**config.mk**
```make
export PLATFORM = ihp-sg13g2
export DESIGN_NAME = serial_sub_fsm
export DESIGN_NICKNAME = d
export VERILOG_FILES = /design/src/rtl/serial_sub_pkg.sv /design/src/rtl/fs_cell.sv /design/src/rtl/serial_sub_fsm.sv
export SDC_FILE = /design/constraint.sdc
export NUM_CORES = 1
export LEC_CHECK = 0
export ABC_AREA = 1
export CELL_PAD_IN_SITES_DETAIL_PLACEMENT = 1
export CELL_PAD_IN_SITES_GLOBAL_PLACEMENT = 1
export CORE_MARGIN = 20
export CORE_UTILIZATION = 43
export CTS_CLUSTER_SIZE = 4
export DETAILED_ROUTE_END_ITERATION = 10
export DONT_BUFFER_PORTS = 1
export GPL_TIMING_DRIVEN = 1
export PLACE_DENSITY_LB_ADDON = 0.05
export SYNTH_ARGS = -nofsm -noshare
export SYNTH_HDL_FRONTEND = slang
export SYNTH_SLANG_ARGS = --single-unit
```
**constraint.sdc**
```tcl
create_clock -name clk -period 0.85 [get_ports clk]
set_input_delay 0.085 -clock clk [delete_from_list [all_inputs] [get_ports clk]]
set_output_delay 0.085 -clock clk [all_outputs]
set_load 0.01 [all_outputs]
```
**src/rtl/serial_sub_pkg.sv**
```systemverilog
// Shared types for the bit-serial subtractor.
// Provides the FSM state encoding and the default operand width.
package serial_sub_pkg;

  typedef enum logic [1:0] {
    IDLE = 2'd0,
    RUN  = 2'd1,
    DONE = 2'd2
  } state_t;

  localparam int SERIAL_SUB_WIDTH_DEFAULT = 8;

endpackage

```
**src/rtl/fs_cell.sv**
```systemverilog
// One-bit full subtractor: d = x - y - bi, bo = borrow out.
// Ports: x, y, bi in; d, bo out. Purely combinational.
module fs_cell (
  input  logic x,
  input  logic y,
  input  logic bi,
  output logic d,
  output logic bo
);

  assign d  = x ^ y ^ bi;
  assign bo = (~x & y) | (~x & bi) | (y & bi);

endmodule

```
**src/rtl/serial_sub_fsm.sv**
```systemverilog
// Bit-serial WIDTH-bit subtractor diff = a - b - bin, LSB first,
// with valid/ready handshakes on operand and result sides.
// Ports: clk, rst (sync, active high); in_valid/in_ready/a/b/bin;
// out_valid/out_ready/diff/bout; ovf only with SERIAL_SUB_OVF_EN.
module serial_sub_fsm
  import serial_sub_pkg::*;
#(
  parameter int WIDTH = SERIAL_SUB_WIDTH_DEFAULT
) (
  input  logic             clk,
  input  logic             rst,
  input  logic             in_valid,
  output logic             in_ready,
  input  logic [WIDTH-1:0] a,
  input  logic [WIDTH-1:0] b,
  input  logic             bin,
  output logic             out_valid,
  input  logic             out_ready,
  output logic [WIDTH-1:0] diff,
`ifdef SERIAL_SUB_OVF_EN
  output logic             bout,
  output logic             ovf
`else
  output logic             bout
`endif
);

  localparam int CW = $clog2(WIDTH + 1);

  state_t           state_q, state_d;
  logic [WIDTH-1:0] a_q, a_d;
  logic [WIDTH-1:0] b_q, b_d;
  logic [WIDTH-1:0] res_q, res_d;
  logic [WIDTH-1:0] diff_q, diff_d;
  logic [CW-1:0]    cnt_q, cnt_d;
  logic             br_q, br_d;
  logic             bout_q, bout_d;
`ifdef SERIAL_SUB_OVF_EN
  logic             ovf_q, ovf_d;
`endif

  logic             d_bit;
  logic             bo_bit;
  logic             last;
  logic [WIDTH-1:0] res_sh;

  fs_cell u_fs (
    .x  (a_q[0]),
    .y  (b_q[0]),
    .bi (br_q),
    .d  (d_bit),
    .bo (bo_bit)
  );

  assign last   = (cnt_q == CW'(WIDTH - 1));
  // new bit enters at the MSB; works for WIDTH=1 too
  assign res_sh = (res_q >> 1) | (WIDTH'(d_bit) << (WIDTH - 1));

  always_comb begin
    state_d = state_q;
    a_d     = a_q;
    b_d     = b_q;
    res_d   = res_q;
    diff_d  = diff_q;
    cnt_d   = cnt_q;
    br_d    = br_q;
    bout_d  = bout_q;
`ifdef SERIAL_SUB_OVF_EN
    ovf_d   = ovf_q;
`endif
    unique case (state_q)
      IDLE: begin
        if (in_valid) begin
          a_d     = a;
          b_d     = b;
          br_d    = bin;
          cnt_d   = '0;
          state_d = RUN;
        end
      end
      RUN: begin
        a_d   = a_q >> 1;
        b_d   = b_q >> 1;
        br_d  = bo_bit;
        res_d = res_sh;
        cnt_d = cnt_q + CW'(1);
        if (last) begin
          diff_d  = res_sh;
          bout_d  = bo_bit;
`ifdef SERIAL_SUB_OVF_EN
          // a_q[0]/b_q[0] hold the operand MSBs here
          ovf_d   = (a_q[0] ^ b_q[0]) & (a_q[0] ^ d_bit);
`endif
          state_d = DONE;
        end
      end
      DONE: begin
        if (out_ready) state_d = IDLE;
      end
      default: state_d = IDLE;
    endcase
  end

  always_ff @(posedge clk) begin
    if (rst) begin
      state_q <= IDLE;
      a_q     <= '0;
      b_q     <= '0;
      res_q   <= '0;
      diff_q  <= '0;
      cnt_q   <= '0;
      br_q    <= 1'b0;
      bout_q  <= 1'b0;
`ifdef SERIAL_SUB_OVF_EN
      ovf_q   <= 1'b0;
`endif
    end else begin
      state_q <= state_d;
      a_q     <= a_d;
      b_q     <= b_d;
      res_q   <= res_d;
      diff_q  <= diff_d;
      cnt_q   <= cnt_d;
      br_q    <= br_d;
      bout_q  <= bout_d;
`ifdef SERIAL_SUB_OVF_EN
      ovf_q   <= ovf_d;
`endif
    end
  end

  assign in_ready  = ~rst & (state_q == IDLE);
  assign out_valid = (state_q == DONE);
  assign diff      = diff_q;
  assign bout      = bout_q;
`ifdef SERIAL_SUB_OVF_EN
  assign ovf       = ovf_q;
`endif

endmodule
```
==> flow_summary.html, run 1 <==
<table>
<tr><th>Metric</th><th>Value</th></tr>
<tr><th colspan="2">Clock network</th></tr>
<tr><td>Deepest level of the CTS H-tree</td><td>3</td></tr>
<tr><td>Source-to-sink clock delay at the later pin of the worst-skew pair</td><td>approximately 230 ps</td></tr>
<tr><td>CTS Root Cell</td><td>buf_4</td></tr>
<tr><td>Clock tree from TritonCTS</td><td>done</td></tr>
<tr><td>Clock sink count</td><td>39</td></tr>
<tr><td>Buffer depth of the longest clock path</td><td>2</td></tr>
<tr><td>Clock transition time at the flip-flop clock pins of the worst setup and hold paths</td><td>40 ps</td></tr>
<tr><td>TritonCTS buffer count</td><td>9</td></tr>
<tr><th colspan="2">Pwr</th></tr>
<tr><td>Areal power density over the cells</td><td>between 800 and 900 nW/um^2</td></tr>
<tr><td>Reported leakage power</td><td>158 nW</td></tr>
<tr><td>Maximum resistive drop on vdd</td><td>about 9.5 mV</td></tr>
<tr><th colspan="2">Yosys</th></tr>
<tr><td>Post-synth top area share</td><td>0.570</td></tr>
<tr><td>Total number of yosys warnings</td><td>1</td></tr>
<tr><td>Synthesized area per cell</td><td>around 16 um^2</td></tr>
<tr><td>Count of state elements after synthesis</td><td>39</td></tr>
<tr><td>Synth Instances</td><td>213</td></tr>
<tr><td>Dominant cell type by area after synthesis</td><td>dfrbpq_1</td></tr>
<tr><td>Most used DFF post-synth</td><td>dfrbpq_1</td></tr>
<tr><td>Leading post-synthesis cells by cell area</td><td>dfrbpq_1, a21oi_1, o21ai_1</td></tr>
<tr><td>Distinct cells, synth</td><td>17</td></tr>
<tr><td>Most frequent cells after synthesis</td><td>a21oi_1, dfrbpq_1, nand2_1</td></tr>
<tr><td>Synthesized cell area</td><td>roughly 3300 um^2</td></tr>
<tr><td>Sequential area share after synthesis</td><td>0.570</td></tr>
<tr><th colspan="2">Die</th></tr>
<tr><td>Die width</td><td>128 um</td></tr>
<tr><td>Height of the chip</td><td>about 130 um</td></tr>
<tr><td>Number of I/O pins</td><td>32</td></tr>
<tr><td>Area of the core region</td><td>7300 um^2</td></tr>
<tr><td>Standard-cell rows</td><td>22</td></tr>
<tr><td>Die Outline Area</td><td>~16000 um^2</td></tr>
<tr><td>Number of tap cells added at floorplan</td><td>0</td></tr>
<tr><td>Starting density of the core</td><td>0.459</td></tr>
<tr><th colspan="2">Setup path</th></tr>
<tr><td>Slowest cell on crit path</td><td>dfrbpq_2</td></tr>
<tr><td>Required time at the endpoint of the critical path</td><td>about 960 ps</td></tr>
<tr><td>Arrival @ worst endpoint</td><td>between 1000 and 1500 ps</td></tr>
<tr><td>Critical Path End Type</td><td>flop</td></tr>
<tr><td>Reg2reg setup slack</td><td>-80 ps</td></tr>
<tr><td>List of cells traversed by the critical path</td><td>inv_4, nor2_2, buf_2, inv_4, buf_16, buf_16, o21ai_1, a21oi_1</td></tr>
<tr><td>Critical path startpoint category</td><td>flop</td></tr>
<tr><td>Max FO, Critical Path</td><td>6</td></tr>
<tr><td>WS Path Type</td><td>reg -&gt; reg</td></tr>
<tr><td>Delay contributed by the slowest stage of the critical path</td><td>200 ps</td></tr>
<tr><th colspan="2">GRT</th></tr>
<tr><td>First-pass GRT wire length</td><td>11900 um</td></tr>
<tr><td>Antenna violations before repair</td><td>0</td></tr>
<tr><td>Congestion Overflow GR</td><td>0</td></tr>
<tr><td>Via count of the first global-routing pass</td><td>between 1500 and 2000</td></tr>
<tr><td>Maximum number of pins on one net before global-route repair</td><td>9</td></tr>
<tr><td>Total Routing Usage GR</td><td>0.0653</td></tr>
<tr><th colspan="2">Place</th></tr>
<tr><td>Port bufs</td><td>0</td></tr>
<tr><td>Worst slack, placed</td><td>-71.5 ps</td></tr>
<tr><td>Half-perimeter wire length of the detailed placement result</td><td>5340 um</td></tr>
<tr><td>Post-Place Cells</td><td>280</td></tr>
<tr><td>Gp weighted congestion</td><td>around 0.48</td></tr>
<tr><th colspan="2">Drt</th></tr>
<tr><td>DR DRC count</td><td>0</td></tr>
<tr><td>Detailed-route via count</td><td>approximately 1700</td></tr>
<tr><td>Remaining number of nets flagged by the antenna check after routing</td><td>0</td></tr>
<tr><td>DR iter-0 viols</td><td>between 60 and 70</td></tr>
<tr><td>Routed len/inst</td><td>approximately 25 um</td></tr>
<tr><td>Detailed Route WL</td><td>around 8000 um</td></tr>
<tr><td>Vias per cell</td><td>between 5 and 6</td></tr>
<tr><td>DRT Pass-1 Iters</td><td>4</td></tr>
<tr><th colspan="2">Final layout</th></tr>
<tr><td>Number of inserted diodes</td><td>0</td></tr>
<tr><td>Number of fillers in the final layout</td><td>about 460</td></tr>
<tr><td>Cell Count, Final, Fillers Out</td><td>about 310</td></tr>
<tr><td>Utilization after layout</td><td>0.667</td></tr>
<tr><td>Share of final-layout standard cells stronger than drive strength 1</td><td>0.248</td></tr>
<tr><td>Total Nets Final</td><td>333</td></tr>
<tr><td>Layout Area Growth over Synthesis</td><td>45.5%</td></tr>
<tr><th colspan="2">Timing</th></tr>
<tr><td>Final worst path period share</td><td>1.10</td></tr>
<tr><td>Worst setup margin</td><td>-81.7 ps</td></tr>
<tr><td>Actual slew at the worst max-slew pin</td><td>around 210 ps</td></tr>
<tr><td>Setup violations, final</td><td>33</td></tr>
<tr><td>Time the worst path needs with I/O delays and setup</td><td>roughly 930 ps</td></tr>
<tr><td>Highest attainable clock frequency</td><td>1070 MHz</td></tr>
<tr><td>Final count of pins violating max slew</td><td>0</td></tr>
<tr><td>Setup skew after layout</td><td>roughly 6.4 ps</td></tr>
<tr><td>Max_slew headroom</td><td>0.918</td></tr>
<tr><td>Unrepaired setup endpoints after global routing</td><td>true</td></tr>
<tr><td>Pins over their fanout limit</td><td>0</td></tr>
<tr><td>Fin. Hold Viols</td><td>0</td></tr>
<tr><td>Sum Neg Setup Slack</td><td>-1120 ps</td></tr>
<tr><th colspan="2">Status</th></tr>
<tr><td>Outcome</td><td>complete, but fails checks</td></tr>
<tr><td>Violated checks</td><td>setup timing</td></tr>
<tr><th colspan="2">Run</th></tr>
<tr><td>Maximum capacitance violations</td><td>0</td></tr>
<tr><th colspan="2">Hold path</th></tr>
<tr><td>Hold Path Class</td><td>in -&gt; reg</td></tr>
</table>
## where the power goes
part / internal [W] / switching [W]
sequential: 0.00263 / 0.0000550
combinational: 0.000368 / 0.000295
clock: 0.000392 / 0.000425
total: 0.00339 / 0.000775
## metrics by stage
stage	instance area, um^2	total power [W]	hold slack, ps
global placement	3980	0.00308	145
floorplan	3630	0.00292	208
detailed placement	3980	0.00310	146
CTS	4390	0.00394	27.6
global route	4870	0.00431	27.4
finish	4870	0.00416	34.5
## logic make-up (layout without fill, tap and decap cells)
family                 after synthesis  after routing  share of synthesized area
buffers and inverters               27             87                     0.0515
AO/OA/AOI/OAI                       66             66                      0.180
AND/OR/NAND/NOR                     80             80                      0.196
flip-flops                          39             39                      0.570
other                                1             39                    0.00217
## repair_timing
action / in CTS / in global routing
setup buffers: 14 / 7
pin swaps: 8 / 26
cloned: 0 / 0
endpoints found under the setup margin: 28 / 41
hold buffers: 3 / 0
hold endpoints to repair: 6 / 0
gates resized for setup: 17 / 54
## final cells by class
type                       count  area, um^2  share of cell area
clock buffer                   9         131              0.0268
sequential                    39        1920               0.394
multi-input combinational    146        1380               0.283
tie                           39         283              0.0581
inverter                      15        94.3              0.0194
clock inverter                 1        5.44             0.00112
timing repair buffer          62        1060               0.218
## path summary, 6_finish.rpt
check,from,to,cells past startpoint
setup reg to reg,state_q[0]$_SDFFE_PP0P_,res_q[6]$_SDFFE_PP0P_,8
hold / removal,out_ready,state_q[1]$_SDFFE_PP0P_,2
setup / recovery,state_q[0]$_SDFFE_PP0P_,res_q[6]$_SDFFE_PP0P_,8
hold reg to reg,res_q[1]$_SDFFE_PP0P_,res_q[1]$_SDFFE_PP0P_,2
## worst max-delay path: cells and delay by family, from the launching register on
family,cells,cell delay [ps]
AND/OR/NAND/NOR,1,100
flip-flops,1,200
buffers and inverters,5,340
AO/OA/AOI/OAI,2,170
## cell usage in the layout, fill, tap and decap left out, drive strengths merged
master and count:
nor2b 16, nand2 28, o21ai 25, nand3 13, dlygate4sd3 3, buf 68, nor3 4, a22oi 2
tiehi 39, nor2 15, a21oi 39, nand2b 3, nand4 1, dfrbpq 39, inv 16
## flip-flops by register name, summed over array words and instances (netlist names)
register / count
res_q: 7
state_q: 2
br_q: 1
b_q: 8
diff: 8
bout: 1
a_q: 8
cnt_q: 4
## routing by layer
layer / GRT usage / up-vias / wire [um]
Metal1: - / 904 / -
Metal2: 0.177 / 801 / 4640
Metal3: 0.0946 / 23 / 3110
Metal4: 0 / 0 / 141
Metal5: 0 / - / 0
Power figures use the tool's default switching activity.
==> inputs of run 2 (changes only) <==
--- a/config.mk
+++ b/config.mk
@@ -7,5 +7,5 @@
 export LEC_CHECK = 0
 export ABC_AREA = 1
-export CELL_PAD_IN_SITES_DETAIL_PLACEMENT = 1
+export CELL_PAD_IN_SITES_DETAIL_PLACEMENT = 0
 export CELL_PAD_IN_SITES_GLOBAL_PLACEMENT = 1
 export CORE_MARGIN = 20
==> constraint.sdc (replaced) <==
create_clock -name clk -period 0.85 [get_ports clk]
set_input_delay 0.17 -clock clk [delete_from_list [all_inputs] [get_ports clk]]
set_output_delay 0.17 -clock clk [all_outputs]
set_load 0.01 [all_outputs]
==> flow_summary.html, run 2 (synthesis results as in run 1) <==
<table>
<tr><th>Metric</th><th>Value</th></tr>
<tr><th colspan="2">Final layout</th></tr>
<tr><td>Layout Area Growth over Synthesis</td><td>39.5%</td></tr>
<tr><td>Combined flip-flop and latch cell area</td><td>around 1900 um^2</td></tr>
<tr><td>Most frequent standard cell in the layout excluding fill and tap cells</td><td>tiehi</td></tr>
<tr><td>Total Nets Final</td><td>323</td></tr>
<tr><td>Share of final-layout standard cells stronger than drive strength 1</td><td>0.249</td></tr>
<tr><td>Cell Count, Final, Fillers Out</td><td>301</td></tr>
<tr><td>Most used cells in the layout excluding fill and tap cells</td><td>tiehi, dfrbpq_1, nand2_1</td></tr>
<tr><td>Total area of multi-input combinational cells</td><td>roughly 1400 um^2</td></tr>
<tr><td>Number of fillers in the final layout</td><td>about 360</td></tr>
<tr><td>Number of inserted diodes</td><td>0</td></tr>
<tr><th colspan="2">Timing</th></tr>
<tr><td>Actual slew at the worst max-slew pin</td><td>between 150 and 200 ps</td></tr>
<tr><td>Final count of pins violating max slew</td><td>0</td></tr>
<tr><td>Pins over their fanout limit</td><td>0</td></tr>
<tr><td>Sum Neg Setup Slack</td><td>-746 ps</td></tr>
<tr><td>Max_slew headroom</td><td>0.932</td></tr>
<tr><td>Fin. Hold Viols</td><td>0</td></tr>
<tr><td>Setup violations, final</td><td>25</td></tr>
<tr><td>Setup skew after layout</td><td>3.57 ps</td></tr>
<tr><td>Highest attainable clock frequency</td><td>between 1000 and 1500 MHz</td></tr>
<tr><td>Unrepaired setup endpoints after global routing</td><td>true</td></tr>
<tr><td>Worst setup margin</td><td>-57.3 ps</td></tr>
<tr><td>Final worst path period share</td><td>1.07</td></tr>
<tr><td>Time the worst path needs with I/O delays and setup</td><td>roughly 900 ps</td></tr>
<tr><th colspan="2">Drt</th></tr>
<tr><td>Remaining number of nets flagged by the antenna check after routing</td><td>0</td></tr>
<tr><td>Detailed-route via count</td><td>1576</td></tr>
<tr><td>Routed len/inst</td><td>around 22 um</td></tr>
<tr><td>DRT Pass-1 Iters</td><td>4</td></tr>
<tr><td>Metal2 layer wirelength in the final routing</td><td>approximately 3700 um</td></tr>
<tr><td>Detailed Route WL</td><td>between 6000 and 7000 um</td></tr>
<tr><td>Routed Metal3 length</td><td>2730 um</td></tr>
<tr><td>Vias per cell</td><td>5.24</td></tr>
<tr><td>Routed length on Metal4</td><td>approximately 63 um</td></tr>
<tr><td>DR DRC count</td><td>0</td></tr>
<tr><td>DR iter-0 viols</td><td>approximately 80</td></tr>
<tr><th colspan="2">Setup path</th></tr>
<tr><td>Worst path bufs/invs</td><td>3</td></tr>
<tr><td>Slowest cell on crit path</td><td>dfrbpq_2</td></tr>
<tr><td>Critical path startpoint category</td><td>flop</td></tr>
<tr><td>WS Path Type</td><td>reg -&gt; reg</td></tr>
<tr><td>Critical Path End Type</td><td>flop</td></tr>
<tr><td>List of cells traversed by the critical path</td><td>inv_2, nor2_2, nand3_1, buf_2, buf_8, nand2_1, a21oi_1</td></tr>
<tr><td>Required time at the endpoint of the critical path</td><td>950 ps</td></tr>
<tr><td>Arrival @ worst endpoint</td><td>1000 ps</td></tr>
<tr><td>Cell family contributing the most delay on the critical path</td><td>simple AND/OR/NAND/NOR gates</td></tr>
<tr><td>Delay contributed by the slowest stage of the critical path</td><td>between 150 and 200 ps</td></tr>
<tr><td>Max FO, Critical Path</td><td>5</td></tr>
<tr><th colspan="2">GRT</th></tr>
<tr><td>Total Routing Usage GR</td><td>0.0543</td></tr>
<tr><td>Maximum number of pins on one net before global-route repair</td><td>9</td></tr>
<tr><td>Congestion Overflow GR</td><td>0</td></tr>
<tr><td>Antenna violations before repair</td><td>0</td></tr>
<tr><td>First-pass GRT wire length</td><td>around 9800 um</td></tr>
<tr><td>Via count of the first global-routing pass</td><td>~1700</td></tr>
<tr><th colspan="2">Hold path</th></tr>
<tr><td>Hold Path Class</td><td>in -&gt; reg</td></tr>
<tr><th colspan="2">Status</th></tr>
<tr><td>Outcome</td><td>complete, but fails checks</td></tr>
<tr><td>Violated checks</td><td>setup timing</td></tr>
<tr><th colspan="2">Place</th></tr>
<tr><td>Port bufs</td><td>0</td></tr>
<tr><td>Half-perimeter wire length of the detailed placement result</td><td>between 4000 and 5000 um</td></tr>
<tr><td>Gp weighted congestion</td><td>around 0.48</td></tr>
<tr><td>Post-Place Cells</td><td>280</td></tr>
<tr><td>Worst slack, placed</td><td>-72.7 ps</td></tr>
<tr><th colspan="2">Die</th></tr>
<tr><td>Height of the chip</td><td>128 um</td></tr>
<tr><td>Number of I/O pins</td><td>32</td></tr>
<tr><td>Number of tap cells added at floorplan</td><td>0</td></tr>
<tr><td>Starting density of the core</td><td>0.459</td></tr>
<tr><td>Standard-cell rows</td><td>22</td></tr>
<tr><td>Die width</td><td>around 130 um</td></tr>
<tr><td>Area of the core region</td><td>7300 um^2</td></tr>
<tr><td>Die Outline Area</td><td>16400 um^2</td></tr>
<tr><th colspan="2">Clock network</th></tr>
<tr><td>TritonCTS buffer count</td><td>9</td></tr>
<tr><td>Buffer depth of the longest clock path</td><td>2</td></tr>
<tr><td>Clock sink count</td><td>39</td></tr>
<tr><td>Clock tree from TritonCTS</td><td>done</td></tr>
<tr><td>Source-to-sink clock delay at the later pin of the worst-skew pair</td><td>roughly 220 ps</td></tr>
<tr><td>Deepest level of the CTS H-tree</td><td>3</td></tr>
<tr><td>Clock transition time at the flip-flop clock pins of the worst setup and hold paths</td><td>about 40 ps</td></tr>
<tr><td>CTS Root Cell</td><td>buf_4</td></tr>
<tr><th colspan="2">Pwr</th></tr>
<tr><td>Reported leakage power</td><td>199 nW</td></tr>
<tr><td>Maximum resistive drop on vdd</td><td>roughly 7.3 mV</td></tr>
<tr><td>Overall Power</td><td>between 0.004 and 0.005 W</td></tr>
<tr><td>Areal power density over the cells</td><td>867 nW/um^2</td></tr>
<tr><th colspan="2">Run</th></tr>
<tr><td>Maximum capacitance violations</td><td>0</td></tr>
</table>
-- run 2: metal layers --
layer,track usage,share of wire
Metal2,0.135,0.57
Metal4,0,0.0097
Metal3,0.0878,0.42
Metal5,0,0
-- run 2: final cells by class --
type,count,share of cell area
clock buffer,9,0.0280
sequential,39,0.410
clock inverter,1,0.00116
tie,39,0.0606
multi-input combinational,146,0.306
timing repair buffer,52,0.177
inverter,15,0.0186
-- run 2: what timing repair did --
item / in CTS / in global routing
pin swaps: 14 / 28
setup buffers: 4 / 5
hold endpoints to repair: 4 / 2
hold buffers: 1 / 1
resized for setup: 18 / 41
setup endpoints to repair: 27 / 39
-- run 2: per-stage QoR --
stage               utilization  instance area (um^2)  hold slack, ps
CTS                       0.591                  4320           0.253
floorplan                     -                  3630             266
finish                    0.640                  4670            76.5
global placement          0.545                  3980             230
global route              0.640                  4670            74.2
detailed placement        0.545                  3980             229
-- run 2: power breakdown --
| part | switching [W] | total (W) | internal, W |
|---|---|---|---|
| registers | 0.0000545 | 0.00268 | 0.00263 |
| clock network | 0.000402 | 0.000794 | 0.000391 |
| logic | 0.000275 | 0.000579 | 0.000304 |
-- run 2: worst paths after layout --
kind | from | endpoint | slack [ps] | cells past startpoint
hold / removal | b[7] | b_q[7]$_SDFFE_PP0P_ | 80 | 2
setup reg to reg | state_q[0]$_SDFFE_PP0P_ | diff[0]$_SDFFE_PP0P_ | -60 | 7
hold reg to reg | res_q[1]$_SDFFE_PP0P_ | res_q[1]$_SDFFE_PP0P_ | 290 | 2
setup / recovery | state_q[0]$_SDFFE_PP0P_ | diff[0]$_SDFFE_PP0P_ | -60 | 7
==> inputs of run 3 (changes only) <==
- ABC_AREA: 1 -> default
- CORE_UTILIZATION: 43 -> 44
==> flow_summary.html, run 3 <==
<table>
<tr><th>Metric</th><th>Value</th></tr>
<tr><th colspan="2">Status</th></tr>
<tr><td>Outcome</td><td>complete, but fails checks</td></tr>
<tr><td>Violated checks</td><td>hold timing, setup timing</td></tr>
<tr><th colspan="2">Pwr</th></tr>
<tr><td>Reported leakage power</td><td>about 200 nW</td></tr>
<tr><td>Maximum resistive drop on vdd</td><td>around 5.3 mV</td></tr>
<tr><td>Areal power density over the cells</td><td>between 800 and 900 nW/um^2</td></tr>
<tr><td>Overall Power</td><td>0.00384 W</td></tr>
<tr><th colspan="2">Clock network</th></tr>
<tr><td>Source-to-sink clock delay at the later pin of the worst-skew pair</td><td>approximately 230 ps</td></tr>
<tr><td>Clock tree from TritonCTS</td><td>done</td></tr>
<tr><td>Clock sink count</td><td>39</td></tr>
<tr><td>Clock transition time at the flip-flop clock pins of the worst setup and hold paths</td><td>40 ps</td></tr>
<tr><td>CTS Root Cell</td><td>buf_4</td></tr>
<tr><td>Deepest level of the CTS H-tree</td><td>3</td></tr>
<tr><td>Number of buffers inserted for hold repair after clock tree synthesis</td><td>1</td></tr>
<tr><td>TritonCTS buffer count</td><td>9</td></tr>
<tr><td>Buffer depth of the longest clock path</td><td>2</td></tr>
<tr><th colspan="2">Drt</th></tr>
<tr><td>DR DRC count</td><td>0</td></tr>
<tr><td>Detailed-route via count</td><td>around 1400</td></tr>
<tr><td>DRT Pass-1 Iters</td><td>4</td></tr>
<tr><td>Vias per cell</td><td>5.24</td></tr>
<tr><td>Remaining number of nets flagged by the antenna check after routing</td><td>0</td></tr>
<tr><td>Routed Metal3 length</td><td>2660 um</td></tr>
<tr><td>DR iter-0 viols</td><td>34</td></tr>
<tr><td>Detailed Route WL</td><td>between 6000 and 7000 um</td></tr>
<tr><td>Routed len/inst</td><td>22.5 um</td></tr>
<tr><td>Routed length on Metal4</td><td>roughly 23 um</td></tr>
<tr><td>Metal2 layer wirelength in the final routing</td><td>~3400 um</td></tr>
<tr><th colspan="2">Run</th></tr>
<tr><td>Maximum capacitance violations</td><td>0</td></tr>
<tr><th colspan="2">Timing</th></tr>
<tr><td>Setup skew after layout</td><td>around 5.1 ps</td></tr>
<tr><td>Fin. Hold Viols</td><td>20</td></tr>
<tr><td>Highest attainable clock frequency</td><td>~1100 MHz</td></tr>
<tr><td>Time the worst path needs with I/O delays and setup</td><td>~900 ps</td></tr>
<tr><td>Setup violations, final</td><td>28</td></tr>
<tr><td>Final count of pins violating max slew</td><td>0</td></tr>
<tr><td>Actual slew at the worst max-slew pin</td><td>~140 ps</td></tr>
<tr><td>Unrepaired setup endpoints after global routing</td><td>true</td></tr>
<tr><td>Final worst path period share</td><td>1.07</td></tr>
<tr><td>Max_slew headroom</td><td>0.944</td></tr>
<tr><td>Final hold slack</td><td>-13.6 ps</td></tr>
<tr><td>Pins over their fanout limit</td><td>0</td></tr>
<tr><td>Sum Neg Setup Slack</td><td>-829 ps</td></tr>
<tr><td>Worst setup margin</td><td>-62.4 ps</td></tr>
<tr><th colspan="2">Place</th></tr>
<tr><td>Post-detailed-placement cell area</td><td>approximately 3900 um^2</td></tr>
<tr><td>Port bufs</td><td>0</td></tr>
<tr><td>Gp weighted congestion</td><td>approximately 0.48</td></tr>
<tr><td>Post-Place Cells</td><td>about 250</td></tr>
<tr><td>Half-perimeter wire length of the detailed placement result</td><td>4400 um</td></tr>
<tr><td>Worst slack, placed</td><td>-73.5 ps</td></tr>
<tr><th colspan="2">Yosys</th></tr>
<tr><td>Count of state elements after synthesis</td><td>39</td></tr>
<tr><td>Most frequent cells after synthesis</td><td>dfrbpq_1, nor2_1, nand2_1</td></tr>
<tr><td>Synthesized cell area</td><td>approximately 3500 um^2</td></tr>
<tr><td>Distinct cells, synth</td><td>22</td></tr>
<tr><td>Multiplexer share of the synthesized area</td><td>0.0835</td></tr>
<tr><td>Leading post-synthesis cells by cell area</td><td>dfrbpq_1, mux2_1, nor2_1</td></tr>
<tr><td>Sequential area share after synthesis</td><td>0.550</td></tr>
<tr><td>Largest family of logic cells by synthesized area</td><td>simple AND/OR/NAND/NOR gates</td></tr>
<tr><td>Most used DFF post-synth</td><td>dfrbpq_1</td></tr>
<tr><td>XOR/XNOR share of the synthesized area</td><td>0.00835</td></tr>
<tr><td>Total number of yosys warnings</td><td>1</td></tr>
<tr><td>Post-synth top area share</td><td>0.550</td></tr>
<tr><td>Synthesized area per cell</td><td>around 17 um^2</td></tr>
<tr><td>Simple logic cell fraction of the synthesized area</td><td>0.229</td></tr>
<tr><td>Synth Instances</td><td>around 200</td></tr>
<tr><td>Post-synthesis compound-gate area fraction</td><td>0.0761</td></tr>
<tr><td>Dominant cell type by area after synthesis</td><td>dfrbpq_1</td></tr>
<tr><th colspan="2">Die</th></tr>
<tr><td>Number of tap cells added at floorplan</td><td>0</td></tr>
<tr><td>Starting density of the core</td><td>0.473</td></tr>
<tr><td>Height of the chip</td><td>~130 um</td></tr>
<tr><td>Die Outline Area</td><td>roughly 17000 um^2</td></tr>
<tr><td>Die width</td><td>approximately 130 um</td></tr>
<tr><td>Number of I/O pins</td><td>32</td></tr>
<tr><td>Standard-cell rows</td><td>22</td></tr>
<tr><td>Area of the core region</td><td>around 7300 um^2</td></tr>
<tr><th colspan="2">Final layout</th></tr>
<tr><td>Final Instance Area</td><td>4500 um^2</td></tr>
<tr><td>Total Nets Final</td><td>roughly 290</td></tr>
<tr><td>Most frequent standard cell in the layout excluding fill and tap cells</td><td>tiehi</td></tr>
<tr><td>Cell Count, Final, Fillers Out</td><td>272</td></tr>
<tr><td>Most used cells in the layout excluding fill and tap cells</td><td>tiehi, dfrbpq_1, nor2_1</td></tr>
<tr><td>Number of inserted diodes</td><td>0</td></tr>
<tr><td>Share of final-layout standard cells stronger than drive strength 1</td><td>0.309</td></tr>
<tr><td>Layout Area Growth over Synthesis</td><td>29.3%</td></tr>
<tr><th colspan="2">GRT</th></tr>
<tr><td>Via count of the first global-routing pass</td><td>~1600</td></tr>
<tr><td>Total Routing Usage GR</td><td>0.0554</td></tr>
<tr><td>Congestion Overflow GR</td><td>0</td></tr>
<tr><td>First-pass GRT wire length</td><td>approximately 9900 um</td></tr>
<tr><td>Antenna violations before repair</td><td>0</td></tr>
<tr><td>Maximum number of pins on one net before global-route repair</td><td>38</td></tr>
<tr><th colspan="2">Setup path</th></tr>
<tr><td>Required time at the endpoint of the critical path</td><td>approximately 680 ps</td></tr>
<tr><td>WS Path Type</td><td>reg -&gt; out</td></tr>
<tr><td>Critical path startpoint category</td><td>flop</td></tr>
<tr><td>Max FO, Critical Path</td><td>3</td></tr>
<tr><td>Critical Path End Type</td><td>primary output</td></tr>
<tr><td>Arrival @ worst endpoint</td><td>about 740 ps</td></tr>
<tr><th colspan="2">Hold path</th></tr>
<tr><td>Hold Path Class</td><td>in -&gt; reg</td></tr>
</table>
[run 3: cell type report]
cell class / instances / area, um^2
timing repair buffer: 30 / 472
inverter: 3 / 21.8
tie: 39 / 283
clock inverter: 1 / 5.44
multi-input combinational: 145 / 1620
clock buffer: 15 / 174
fill: 402 / 2850
sequential: 39 / 1920
[run 3: layer usage]
metal / vias up / GRT usage / part of all wire
Metal1: 803 / - / -
Metal2: 615 / 0.145 / 0.56
Metal3: 8 / 0.0844 / 0.43
Metal4: 0 / 0 / 0.0038
Metal5: - / 0 / 0
[run 3: logic make-up (layout without fill, tap and decap cells)]
family,Yosys count,after routing
AND/OR/NAND/NOR,99,99
other,1,39
XOR/XNOR,2,2
AO/OA/AOI/OAI,28,28
multiplexers,16,16
buffers and inverters,16,49
flip-flops,39,39
[run 3: final timing paths]
kind	startpoint	endpoint	slack [ps]	depth (start not counted)
hold / removal	rst	b_q[6]$_SDFFE_PP0P_	-10	1
hold reg to reg	res_q[2]$_SDFFE_PP0P_	diff[1]$_SDFFE_PP0P_	300	2
setup / recovery	state_q[1]$_SDFFE_PP0P_	out_valid	-60	5
setup reg to reg	state_q[1]$_SDFFE_PP0P_	diff[7]$_SDFFE_PP0P_	-60	5
[run 3: through the flow]
| step | utilization | hold WS [ps] |
|---|---|---|
| floorplan | - | 273 |
| global placement | 0.531 | 240 |
| detailed placement | 0.531 | 244 |
| CTS | 0.583 | 4.40 |
| global route | 0.612 | -41.0 |
| finish | 0.612 | -13.6 |
[run 3: power by group]
| part | switching (W) | internal (W) |
|---|---|---|
| combinational | 0.000156 | 0.000175 |
| sequential | 0.0000323 | 0.00257 |
| clock | 0.000437 | 0.000470 |
| total | 0.000625 | 0.00322 |
[run 3: timing repair]
item	CTS	global route
endpoints found under the setup margin	26	36
endpoints found under the hold margin	4	19
gates resized for setup	30	35
pin swaps	8	9
setup buffers	4	1
[run 3: critical path: stages, from the launching register on]
cell and delay [ps]:
dfrbpq_2 200, buf_8 80, inv_4 20, buf_1 70, nor2_2 60, buf_2 90
